--- src/rtl/adc128s_pkg.sv ---
// adc128s shared constants: channel table reset values and frame field positions.
// ADC128S_RAMP_EN (in adc128s.sv) enables the per-frame channel ramp.
package adc128s_pkg;

    localparam int NUM_CH   = 8;
    localparam int DATA_W   = 12;
    localparam int ADDR_MSB = 13;
    localparam int ADDR_LSB = 11;

    localparam logic [DATA_W-1:0] RAMP_STEP = 12'h010;

    // Index 0 is the rightmost entry: ch7 = volume, ch2 = B3.
    localparam logic [NUM_CH-1:0][DATA_W-1:0] CH_RST = {
        12'hFFF, 12'h000, 12'h000, 12'h000,
        12'h000, 12'h800, 12'h000, 12'h000
    };

endpackage

--- src/rtl/adc128s_spi_sync_edge.sv ---
// spi_sync_edge: multi-flop synchronizer with rise/fall pulses taken
// against one further delayed copy of the synchronized level.
module spi_sync_edge
    import adc128s_pkg::*;
#(
    parameter int   STAGES  = 2,
    parameter logic RST_VAL = 1'b0
) (
    input  logic clk,
    input  logic rst,
    input  logic d,
    output logic lvl,
    output logic rise,
    output logic fall
);

    logic [STAGES-1:0] sync_q, sync_d;
    logic              dly_q, dly_d;

    always_comb begin
        sync_d = STAGES'({sync_q, d});
        dly_d  = sync_q[STAGES-1];
    end

    always_ff @(posedge clk) begin
        if (rst) begin
            sync_q <= {STAGES{RST_VAL}};
            dly_q  <= RST_VAL;
        end else begin
            sync_q <= sync_d;
            dly_q  <= dly_d;
        end
    end

    assign lvl  = sync_q[STAGES-1];
    assign rise = lvl & ~dly_q;
    assign fall = ~lvl & dly_q;

endmodule

--- src/rtl/adc128s.sv ---
// adc128s: ADC128S022-style SPI slave returning table[addr of previous frame].
// Define ADC128S_RAMP_EN to bump the returned channel by RAMP_STEP per full frame.
module adc128s
    import adc128s_pkg::*;
#(
    parameter int FRAME_BITS  = 16,
    parameter int SYNC_STAGES = 2
) (
    input  logic clk,
    input  logic rst,
    input  logic SS_n,
    input  logic SCLK,
    input  logic MOSI,
    output logic MISO
);

    localparam int CNT_W = $clog2(FRAME_BITS + 1);
    localparam logic [CNT_W-1:0] CNT_FULL = CNT_W'(FRAME_BITS);

    logic ss_lvl, ss_rise, ss_fall;
    logic sclk_lvl, sclk_rise, sclk_fall;

    spi_sync_edge #(.STAGES(SYNC_STAGES), .RST_VAL(1'b1)) u_ss (
        .clk(clk), .rst(rst), .d(SS_n),
        .lvl(ss_lvl), .rise(ss_rise), .fall(ss_fall)
    );

    spi_sync_edge #(.STAGES(SYNC_STAGES), .RST_VAL(1'b0)) u_sclk (
        .clk(clk), .rst(rst), .d(SCLK),
        .lvl(sclk_lvl), .rise(sclk_rise), .fall(sclk_fall)
    );

    logic [SYNC_STAGES-1:0] mosi_q, mosi_d;
    logic [CNT_W-1:0]       cnt_q, cnt_d;
    logic [FRAME_BITS-1:0]  rx_q, rx_d;
    logic [FRAME_BITS-1:0]  tx_q, tx_d;
    logic [2:0]             addr_q, addr_d;
    logic [NUM_CH-1:0][DATA_W-1:0] tbl;
    logic                   mosi_s;

    assign mosi_s = mosi_q[SYNC_STAGES-1];

`ifdef ADC128S_RAMP_EN
    logic [NUM_CH-1:0][DATA_W-1:0] tbl_q, tbl_d;
    assign tbl = tbl_q;
`else
    assign tbl = CH_RST;
`endif

    always_comb begin
        mosi_d = SYNC_STAGES'({mosi_q, MOSI});
        cnt_d  = cnt_q;
        rx_d   = rx_q;
        tx_d   = tx_q;
        addr_d = addr_q;
`ifdef ADC128S_RAMP_EN
        tbl_d  = tbl_q;
`endif
        // SS_n rise has priority over any SCLK edge seen in the same clk.
        if (ss_rise) begin
            cnt_d = '0;
            tx_d  = '0;
            if (cnt_q == CNT_FULL) begin
                addr_d = rx_q[ADDR_MSB:ADDR_LSB];
`ifdef ADC128S_RAMP_EN
                tbl_d[addr_q] = tbl_q[addr_q] + RAMP_STEP;
`endif
            end
        end else if (ss_fall) begin
            cnt_d = '0;
            rx_d  = '0;
            tx_d  = FRAME_BITS'(tbl[addr_q]);
        end else if (ss_lvl) begin
            cnt_d = '0;
            tx_d  = '0;
        end else begin
            if (sclk_rise && cnt_q != CNT_FULL) begin
                rx_d  = {rx_q[FRAME_BITS-2:0], mosi_s};
                cnt_d = cnt_q + 1'b1;
            end
            if (sclk_fall) begin
                tx_d = {tx_q[FRAME_BITS-2:0], 1'b0};
            end
        end
    end

    always_ff @(posedge clk) begin
        if (rst) begin
            mosi_q <= '0;
            cnt_q  <= '0;
            rx_q   <= '0;
            tx_q   <= '0;
            addr_q <= '0;
`ifdef ADC128S_RAMP_EN
            tbl_q  <= CH_RST;
`endif
        end else begin
            mosi_q <= mosi_d;
            cnt_q  <= cnt_d;
            rx_q   <= rx_d;
            tx_q   <= tx_d;
            addr_q <= addr_d;
`ifdef ADC128S_RAMP_EN
            tbl_q  <= tbl_d;
`endif
        end
    end

    assign MISO = tx_q[FRAME_BITS-1] & ~ss_lvl;

    logic unused_sclk_lvl;
    assign unused_sclk_lvl = sclk_lvl;

endmodule

--- config.mk ---
export PLATFORM = asap7
export DESIGN_NAME = adc128s
export DESIGN_NICKNAME = d
export VERILOG_FILES = /design/src/rtl/adc128s_pkg.sv /design/src/rtl/adc128s_spi_sync_edge.sv /design/src/rtl/adc128s.sv
export SDC_FILE = /design/constraint.sdc
export NUM_CORES = 1
export LEC_CHECK = 0
export BUFFER_PORTS_ARGS = -buffer_cell BUFx2_ASAP7_75t_R
export CAP_MARGIN = 20
export CORE_ASPECT_RATIO = 0.8
export CORE_MARGIN = 2
export CORE_UTILIZATION = 36
export CORNER = TC
export CTS_CLUSTER_DIAMETER = 30
export CTS_CLUSTER_SIZE = 16
export DETAILED_ROUTE_END_ITERATION = 16
export GPL_TIMING_DRIVEN = 0
export PLACE_DENSITY_LB_ADDON = 0.25
export SLEW_MARGIN = 0
export SYNTH_ARGS = -nofsm -noshare
export SYNTH_HDL_FRONTEND = slang
export SYNTH_HIERARCHICAL = 1
export SYNTH_MINIMUM_KEEP_SIZE = 0
export SYNTH_SLANG_ARGS = --single-unit
--- constraint.sdc ---
# times in ps, capacitances in fF
create_clock -name clk -period 360 [get_ports clk]
set_clock_uncertainty 20 [all_clocks]
set_input_delay 18 -clock clk [delete_from_list [all_inputs] [get_ports clk]]
set_output_delay 18 -clock clk [all_outputs]
set_load 1 [all_outputs]
==> results of run 1 <==
[per-layer routing]
layer | up-vias | GRT usage, %
M1 | 818 | -
M2 | 1044 | 8.583
M3 | 60 | 5.476
M4 | 3 | 1.083
M5 | 0 | 1.044
M6 | 0 | 0
M7 | - | 0
[path summary, 6_finish.rpt]
kind                                        from        endpoint  slack [ps]  cells after the start
worst min register to register    u_ss/sync_q[0]  u_ss/sync_q[1]          25                      1
worst max-delay path            u_sclk/sync_q[1]        rx_q[10]          44                      7
worst min-delay path                        MOSI       mosi_q[0]           5                      5
worst max register to register  u_sclk/sync_q[1]        rx_q[10]          44                      7
[report_power, final]
part / switching [mW] / total, mW / leakage (nW) / internal [mW]
clock: 0.0488 / 0.0785 / 0.793 / 0.0297
sequential: 0.00137 / 0.160 / 10.6 / 0.158
combinational: 0.0105 / 0.0175 / 19.3 / 0.00701
total: 0.0606 / 0.256 / 30.7 / 0.195
[flip-flops by register name, indices dropped and copies added, names as in the netlist, named ones only]
signal,flops
u_sclk/sync_q,2
u_ss/dly_q,1
mosi_q,2
u_ss/sync_q,2
cnt_q,5
addr_q,3
u_sclk/dly_q,1
tx_q,16
rx_q,14
[cell usage in the layout (no fill, tap or decap)]
cell type  count
DFFHQNx1      48
BUFx2         36
INVx1         26
OAI21x1       17
OR2x2         17
OR5x1         15
OR3x1         12
NAND2x1       10
AO221x1       10
NOR2x1         9
OA211x2        7
AND2x2         6
AND3x1         5
OR4x1          3
INVx3          2
AOI211x1       2
AND4x2         2
NOR3x1         2
OA21x2         2
INVx4          2
AND2x4         2
BUFx6f         1
AND5x1         1
OAI22x1        1
BUFx3          1
AND4x1         1
XNOR2x2        1
AO21x1         1
AOI21x1        1
AOI22x1        1
XOR2x2         1
BUFx10         1
[cells in the mapped netlist (all sizes together) (7+ instances only)]
master and n:
AND2 8, AO221 10, BUF 14, DFFHQN 48, INV 29, NAND2 10, NOR2 9, OA211 7
OAI21 17, OR2 17, OR3 12, OR5 15
[kinds of logic (layout without fill, tap and decap cells)]
logic type / count (synthesis) / after routing / share of synthesized area, %
AND/OR/NAND/NOR: 85 / 85 / 27.24
AO/OA/AOI/OAI: 42 / 42 / 17.46
buffers and inverters: 43 / 69 / 8.201
XOR/XNOR: 2 / 2 / 1.055
flip-flops: 48 / 48 / 46.04
[per-stage QoR]
step	total power, mW	utilization, %	hold WS [ps]	cell area [sq um]	setup WS, ps
detailed placement	0.1824	40.61	20.85	32.46	50.83
CTS	0.2580	42.69	2.709	34.12	44.83
global placement	0.1823	40.61	20.71	32.46	51.13
floorplan	0.1792	-	-6.500	30.40	67.71
global route	0.2638	42.69	0.8187	34.12	33.25
finish	0.2558	42.69	4.763	34.12	43.88
[cell type report]
class | count | area (sq um)
tap | 58 | 1.691
buffer | 14 | 1.108
clock buffer | 7 | 0.6415
fill | 410 | 45.80
clock inverter | 1 | 0.07290
sequential | 48 | 14.00
multi-input combinational | 129 | 13.91
timing repair buffer | 18 | 1.312
inverter | 29 | 1.385
[worst register-to-register path: stages (launching register included)]
cell	delay, ps
DFFHQNx1	72
INVx4	14
AND2x4	20
INVx1	20
OR3x1	49
BUFx2	40
OR5x1	56
OAI21x1	11
==> metrics, run 1 <==
Ys Warns 34; CP delay by family, top simple AND/OR/NAND/NOR gates; clk buf depth 2; crit path kind reg2reg; CP max-delay cell DFFHQNx1; RSZ-0062 raised after global routing no; Synth Register Bits 48; final antenna-violating net count 0; Seq/Total Area, Yosys a little under half; Clock Pin Slew Worst Setup and Hold Paths 41 ps; GRT overflow 0; total track usage 3.313%; Setup Buffers After CTS 0; Worst Setup End Kind flop; Antenna diodes 0; drt drc 0; chip width between 10 and 15 um; nets@finish 250; critical path buffer and inverter count 3; die area approximately 170 sq um; DRT M2 WL 232 um; DR iter-0 viols 90; vias per inst 6.332; synth unique cells 31; setup violators final 0; Pre-Repair DR Iteration Count 3; M3 routed WL 197 um; post-route setup TNS 0 ps; CTS tree built; top layer in use M5; Via Count 1,925; CTS Sinks 48; syn_area_per_cell 0.1382 sq um; worst path required time 380 ps; part of the cycle the worst path needs 87.81%; crit-path cells INVx4, AND2x4, INVx1, OR3x1, BUFx2, OR5x1, OAI21x1; Final min period roughly 320 ps; synthesis-to-finish area growth 12.23%; pwr/cell area between 7000 and 8000 nW/um^2; post-synthesis async set-or-reset flop share 0%; Core Box Area between 70 and 80 sq um; Setup crit start kind flop; layout cell share with drive strength beyond 1 32.93%; DP Wirelength 314.1 um; Worst Max-Slew Pin Slew 71.53 ps; final wirelength 464 um; type of the most critical hold path in2reg; synthesized area 30.40 sq um; Gate Count Post-Synth 220; post-synth top area cell DFFHQNx1; placed insts 283; root buf cell BUFx2; Lkg Pwr 30.67 nW; Synth top area share 46.04%; Gates resized, CTS repair 0; number of global-route vias before repair 1,698; Crit path arrival time 336 ps; fmax 3.163 GHz; clock latency on the worst-skew pair 56 ps; Final Hold Fails 0; max_slew headroom between 70% and 80%; ranking of synthesized cells by area DFFHQNx1, OAI21x1, OR5x1; placement row count 29; port bufs 5; status completed; Worst Path Max Fanout 10; most used flip-flop cell after synthesis DFFHQNx1; worst vdd ir 0.002041 V; final RePlAce weighted congestion between 0.5 and 0.6; Final Instance Count excl. Fillers 304; Slew Viols, Final 0; die height 12.22 um; Top Ports 6; global-route wire length before repair approximately 780 um; Routed WL per cell 1.526 um; largest net degree at the start of global routing 15; initial core utilization between 30% and 40%; CTS Buf Count 5; hold buffers post-CTS 13; Post-Syn Nets 225; Worst path max stage delay ~70 ps; M4 WL 27 um; H-Tree Depth 2; Max-Cap Viols 0
Power figures use the tool's default switching activity.
==> run 2: changes to the inputs <==
--- a/config.mk
+++ b/config.mk
@@ -12,7 +12,7 @@
 export CORE_UTILIZATION = 36
 export CORNER = TC
 export CTS_CLUSTER_DIAMETER = 30
-export CTS_CLUSTER_SIZE = 16
+export CTS_CLUSTER_SIZE = 20
 export DETAILED_ROUTE_END_ITERATION = 16
 export GPL_TIMING_DRIVEN = 0
 export PLACE_DENSITY_LB_ADDON = 0.25
==> constraint.sdc (replaced) <==
# times in ps, capacitances in fF
create_clock -name clk -period 360 [get_ports clk]
set_clock_uncertainty 20 [all_clocks]
set_input_delay 36 -clock clk [delete_from_list [all_inputs] [get_ports clk]]
set_output_delay 36 -clock clk [all_outputs]
set_load 1 [all_outputs]
==> metrics, run 2 (synthesis results as in run 1) <==
Core Box Area 79.91 sq um (unchanged); pwr/cell area 7533 nW/um^2 (+0.47%); placement row count 29 (unchanged); worst vdd ir 0.002046 V (+0.23%); Via Count 1,915 (-0.52%); layout cell share with drive strength beyond 1 32.10% (-0.83 points); Final Hold Fails 0 (unchanged); vias per inst 6.362 (+0.47%); DP Area 32.46 sq um (unchanged); RR Startpoint u_sclk/sync_q[1]; Antenna diodes 0 (unchanged); part of the cycle the worst path needs 87.70% (-0.11 points); number of global-route vias before repair 1,675 (-1.4%); max reg flops 16 (unchanged); DR iter-0 viols 82 (-8.9%); chip width 14.27 um (unchanged); H-Tree Depth 2 (unchanged); RSZ-0062 raised after global routing no; Reg2Reg Capture Point rx_q[10]; Lkg Pwr 30.42 nW (-0.84%); setup violators final 0 (unchanged); Worst Max-Slew Pin Slew 71.37 ps (-0.1692 ps); Slew Viols, Final 0 (unchanged); most common cell after layout, fill and taps aside DFFHQNx1; Final min period 315.7 ps (-0.4018 ps); Worst Setup End Kind flop; total track usage 3.290% (-0.023 points); worst hold margin 2.771 ps (-1.992 ps); drt drc 0 (unchanged); worst-case reg-to-reg path depth 7 (unchanged); M3 routed WL 194 um (-1.5%); Top Ports 6 (unchanged); CTS Sinks 48 (unchanged); CTS Buf Count 5 (unchanged); status completed; largest registers tx_q x16, rx_q x14, cnt_q x5; nets@finish 247 (-1.2%); worst reg2reg setup slack 44 ps (about the same); post-route setup TNS 0 ps (unchanged); Routed WL per cell 1.528 um (+0.13%); Top reg by flops tx_q; Setup Buffers After CTS 0 (unchanged); die height 12.22 um (unchanged); DRT M2 WL 230 um (-0.86%); Clock Pin Slew Worst Setup and Hold Paths 41 ps (about the same); clk buf depth 2 (unchanged); final antenna-violating net count 0 (unchanged); final RePlAce weighted congestion 0.5434 (unchanged); fmax 3.167 GHz (+0.13%); port bufs 5 (unchanged); worst path required time 380 ps (about the same); hold path start rst; clock latency on the worst-skew pair 56 ps (about the same); Final Util 42.42% (-0.27 points); initial core utilization 38.04% (unchanged); final wirelength 460 um (-0.86%); crit path kind reg2reg; Design Area, Final 33.90 sq um (-0.64%); largest net degree at the start of global routing 15 (unchanged); Pre-Repair DR Iteration Count 3 (unchanged); GRT overflow 0 (unchanged); Worst Hold End addr_q[1]; Setup crit start kind flop; CTS tree built; global-route wire length before repair 777 um (-0.77%); DP Wirelength 314.1 um (unchanged); Crit path arrival time 335 ps (about the same); Worst Path Max Fanout 10 (unchanged); type of the most critical hold path in2reg; max_slew headroom 77.70% (about the same); die area 174.4 sq um (unchanged); hold path cells 3 (-2); Max-Cap Viols 0 (unchanged); synthesis-to-finish area growth 11.51%; M4 WL 28 um (+3.7%); root buf cell BUFx2; most frequent cells in the layout DFFHQNx1, BUFx2, INVx1
run 2: changes by cell type in the layout (fill, tap and decap cells not counted):
| cell | change |
|---|---|
| BUFx2 | -3 |
run 2: how the worst max path moves through the flow:
stage / slack, ps / cells after the start / endpoint / start
2_1_floorplan: 68 / 7 / rx_q[12] / u_sclk/sync_q[1]
3_3_place_gp: 51 / 7 / rx_q[8] / u_sclk/sync_q[1]
3_5_place_dp: 51 / 7 / rx_q[10] / u_sclk/sync_q[1]
4_1_cts: 45 / 7 / rx_q[10] / u_sclk/sync_q[1]
5_1_grt: 33 / 7 / rx_q[10] / u_sclk/sync_q[1]
6_report: 44 / 7 / rx_q[10] / u_sclk/sync_q[1]
run 2: stage by stage:
| step | cells | total power, mW | setup slack [ps] |
|---|---|---|---|
| floorplan | 220 | 0.1792 | 67.71 |
| global placement | 283 | 0.1823 | 51.13 |
| detailed placement | 283 | 0.1824 | 50.83 |
| CTS | 301 | 0.2574 | 44.83 |
| global route | 301 | 0.2633 | 33.25 |
| finish | 301 | 0.2554 | 44.28 |
run 2: final cells by class:
type | instances | area, sq um
multi-input cells | 129 | 13.91
fillers | 412 | 46.01
well taps | 58 | 1.691
inverters | 29 | 1.385
clock buffers | 7 | 0.6415
clock inverters | 1 | 0.07290
plain buffers | 14 | 1.108
flip-flops and latches | 48 | 14.00
repair buffers | 15 | 1.094
run 2: worst max-delay path: stages (launching register included):
cell and delay, ps:
DFFHQNx1 72, INVx4 13, AND2x4 20, INVx1 20
OR3x1 49, BUFx2 39, OR5x1 54, OAI21x1 10
run 2: metal layers:
metal  vias to the layer above  track usage, %  share of wire, %
M1                         812               -                 -
M2                        1031           8.583                50
M3                          69           5.372                42
M4                           3           1.083               6.1
M5                           0           1.044               1.3
M6                           0               0                 0
M7                           -               0                 0
run 2: timing repair:
item                      CTS  global route
hold endpoints to repair    8             0
hold buffers               10             0
resized for setup           0             0
run 2: report_power, final:
part	switching [mW]	internal, mW
combinational	0.0103	0.00663
sequential	0.00137	0.158
clock	0.0489	0.0297
total	0.0605	0.195
==> run 3: changes to the inputs <==
--- a/config.mk
+++ b/config.mk
@@ -6,7 +6,6 @@
 export NUM_CORES = 1
 export LEC_CHECK = 0
 export BUFFER_PORTS_ARGS = -buffer_cell BUFx2_ASAP7_75t_R
-export CAP_MARGIN = 20
 export CORE_ASPECT_RATIO = 0.8
 export CORE_MARGIN = 2
 export CORE_UTILIZATION = 36
@@ -19,6 +18,4 @@
 export SLEW_MARGIN = 0
 export SYNTH_ARGS = -nofsm -noshare
 export SYNTH_HDL_FRONTEND = slang
-export SYNTH_HIERARCHICAL = 1
-export SYNTH_MINIMUM_KEEP_SIZE = 0
 export SYNTH_SLANG_ARGS = --single-unit
==> constraint.sdc (replaced) <==
# times in ps, capacitances in fF
create_clock -name clk -period 300 [get_ports clk]
set_clock_uncertainty 20 [all_clocks]
set_input_delay 30 -clock clk [delete_from_list [all_inputs] [get_ports clk]]
set_output_delay 30 -clock clk [all_outputs]
set_load 1 [all_outputs]
==> metrics, run 3 <==
nets@finish 223 (-9.7%); synthesized area 29.09 sq um (-4.3%); post-synthesis async set-or-reset flop share 0% (unchanged); Worst Setup End Kind flop; Final min period 268.3 ps (-47.45 ps); setup violators final 0 (unchanged); Gate Count Post-Synth 196 (-11%); Final Hold Fails 0 (unchanged); final wirelength 414 um (-10%); Max-Cap Viols 0 (unchanged); synthesis-to-finish area growth 14.24%; clock share of power 42.9% (+12 points); number of global-route vias before repair 1,588 (-5.2%); final RePlAce weighted congestion 0.5328 (-2.0%); post-synth top area cell DFFHQNx1; Crit path arrival time 297 ps (-39 ps); initial core utilization 37.19% (-0.85 points); Setup crit start kind flop; type of the most critical hold path in2reg; fin worst setup slack 31.72 ps (-12.55 ps); ranking of synthesized cells by area DFFHQNx1, AOI221x1, NOR2x1; Clock Pin Slew Worst Setup and Hold Paths 45 ps (+4 ps); vias per inst 6.076 (-4.5%); post-route setup TNS 0 ps (unchanged); Top Ports 6 (unchanged); sw power 72.64 uW (+20%); worst reg2reg setup slack 32 ps (-13 ps); total track usage 3.181% (-0.11 points); final antenna-violating net count 0 (unchanged); crit path kind reg2reg; Top reg by flops tx_q; worst path required time 329 ps (-51 ps); H-Tree Depth 2 (unchanged); synth cell count leaders DFFHQNx1, NOR2x1, INVx1; hold path cells 5 (+2); Post-Syn Nets 201 (-11%); Pre-Repair DR Iteration Count 3 (unchanged); layout cell share with drive strength beyond 1 36.99% (+4.9 points); synth unique cells 31 (unchanged); drt drc 0 (unchanged); clock latency on the worst-skew pair 57 ps (about the same); Synth top area share 48.12% (+2.1 points); Worst Max-Slew Pin Slew 57.90 ps (-13.47 ps); CTS Buf Count 5 (unchanged); Sequential Power Share 53.3% (-9.3 points); DP Wirelength 277.4 um (-12%); Seq/Total Area, Yosys 48.12% (+2.1 points); Antenna diodes 0 (unchanged); worst-case reg-to-reg path depth 5 (-2); clk buf depth 2 (unchanged); global-route wire length before repair 717 um (-7.7%); Worst Path Max Fanout 10 (unchanged); CTS tree built; most frequent cells in the layout DFFHQNx1, BUFx2, NOR2x1; worst setup path end rx_q[9]; fillers 376 (-8.7%); chip width 14.05 um (-1.6%); largest net degree at the start of global routing 16 (+1); RSZ-0062 raised after global routing no; RR Startpoint cnt_q[0]; Synth Register Bits 48 (unchanged); CTS Sinks 48 (unchanged); worst vdd ir 0.004256 V (+110%); Via Count 1,683 (-12%); Slew Viols, Final 0 (unchanged); max_slew headroom 81.91% (+4.2 points); Reg2Reg Capture Point rx_q[9]; Ys Warns 1 (-97%); hold path start rst; Gate power share 3.8% (-2.8 points); root buf cell BUFx2; fmax 3.728 GHz (+18%); most frequent cell after synthesis DFFHQNx1; port bufs 5 (unchanged); syn_area_per_cell 0.1484 sq um (+7.4%); die height 12.04 um (-1.5%); most used flip-flop cell after synthesis DFFHQNx1; Routed WL per cell 1.495 um (-2.2%); status completed; dpl ws 38.25 ps (-12.58 ps); worst setup path start cnt_q[0]; Core Box Area 78.22 sq um (-2.1%); DR iter-0 viols 40 (-51%); pwr/cell area 10,710 nW/um^2 (+42%); most common cell after layout, fill and taps aside DFFHQNx1; Setup Buffers After CTS 0 (unchanged); Switching Share 20.41% (-3.3 points); Internal Power 283.2 uW (+45%); placement row count 29 (unchanged); part of the cycle the worst path needs 89.43% (+1.7 points); largest registers tx_q x16, rx_q x14, cnt_q x5; die area 169.1 sq um (-3.0%); max reg flops 16 (unchanged); GRT overflow 0 (unchanged); Lkg Pwr 29.48 nW (-3.1%)
## run 3: repair_timing
action | 4_1_cts | 5_1_grt
endpoints found under the hold margin | 7 | 0
hold buffers | 10 | 0
gates resized for setup | 0 | 0
## run 3: per-stage QoR
step	std cells	area [sq um]	hold WS (ps)	util, %	total power, mW
2_1_floorplan	196	29.09	16.05	-	0.2075
3_3_place_gp	259	31.14	25.79	39.81	0.2099
3_5_place_dp	259	31.14	26.62	39.81	0.2099
4_1_cts	277	33.23	5.266	42.48	0.3573
5_1_grt	277	33.23	4.983	42.48	0.3634
6_report	277	33.23	5.641	42.48	0.3559
## run 3: worst max-delay path: stages, from the launching register on
cell	delay [ps]
DFFHQNx1	77
AND4x1	43
AO211x2	37
AO21x2	29
BUFx3	27
AO22x2	25
## run 3: final cells by class
class | count | area (sq um) | area share [%]
sequential | 48 | 14.00 | 42.12
multi-input combinational | 117 | 13.21 | 39.75
tap | 58 | 1.691 | 5.090
clock buffer | 8 | 1.356 | 4.081
timing repair buffer | 15 | 1.094 | 3.291
buffer | 13 | 1.094 | 3.291
inverter | 18 | 0.7873 | 2.369
## run 3: how the worst min path moves through the flow
stage | endpoint | slack, ps
finish | tx_q[0] | 6
global route | tx_q[0] | 5
CTS | tx_q[0] | 5
detailed placement | u_ss.sync_q[1] | 27
global placement | u_ss.sync_q[1] | 26
floorplan | mosi_q[0] | 16
## run 3: layer usage
layer / up-vias / wire length [um] / share of wire (%) / GRT usage (%)
M7: - / 0 / 0 / 0
M6: 0 / 0 / 0 / 0
M5: 0 / 8 / 1.9 / 0.9649
M4: 12 / 23 / 5.6 / 1.359
M3: 44 / 172 / 42 / 5.273
M2: 912 / 210 / 51 / 8.054
M1: 715 / - / - / -
## run 3: power by group through the flow
stage	registers, mW	logic [mW]	clock network [mW]
2_1_floorplan	0.198	0.00929	0
3_3_place_gp	0.198	0.0115	0
3_5_place_dp	0.198	0.0115	0
4_1_cts	0.190	0.0137	0.154
5_1_grt	0.190	0.0144	0.159
6_report	0.190	0.0136	0.153
## run 3: cell families after synthesis
logic type	synth area share, %
xor gates and xnor gates	1.654
buffers and inverters	6.466
and+or+nand+nor	22.26
DFF	48.12
AOI/OAI and AO/OA	21.50
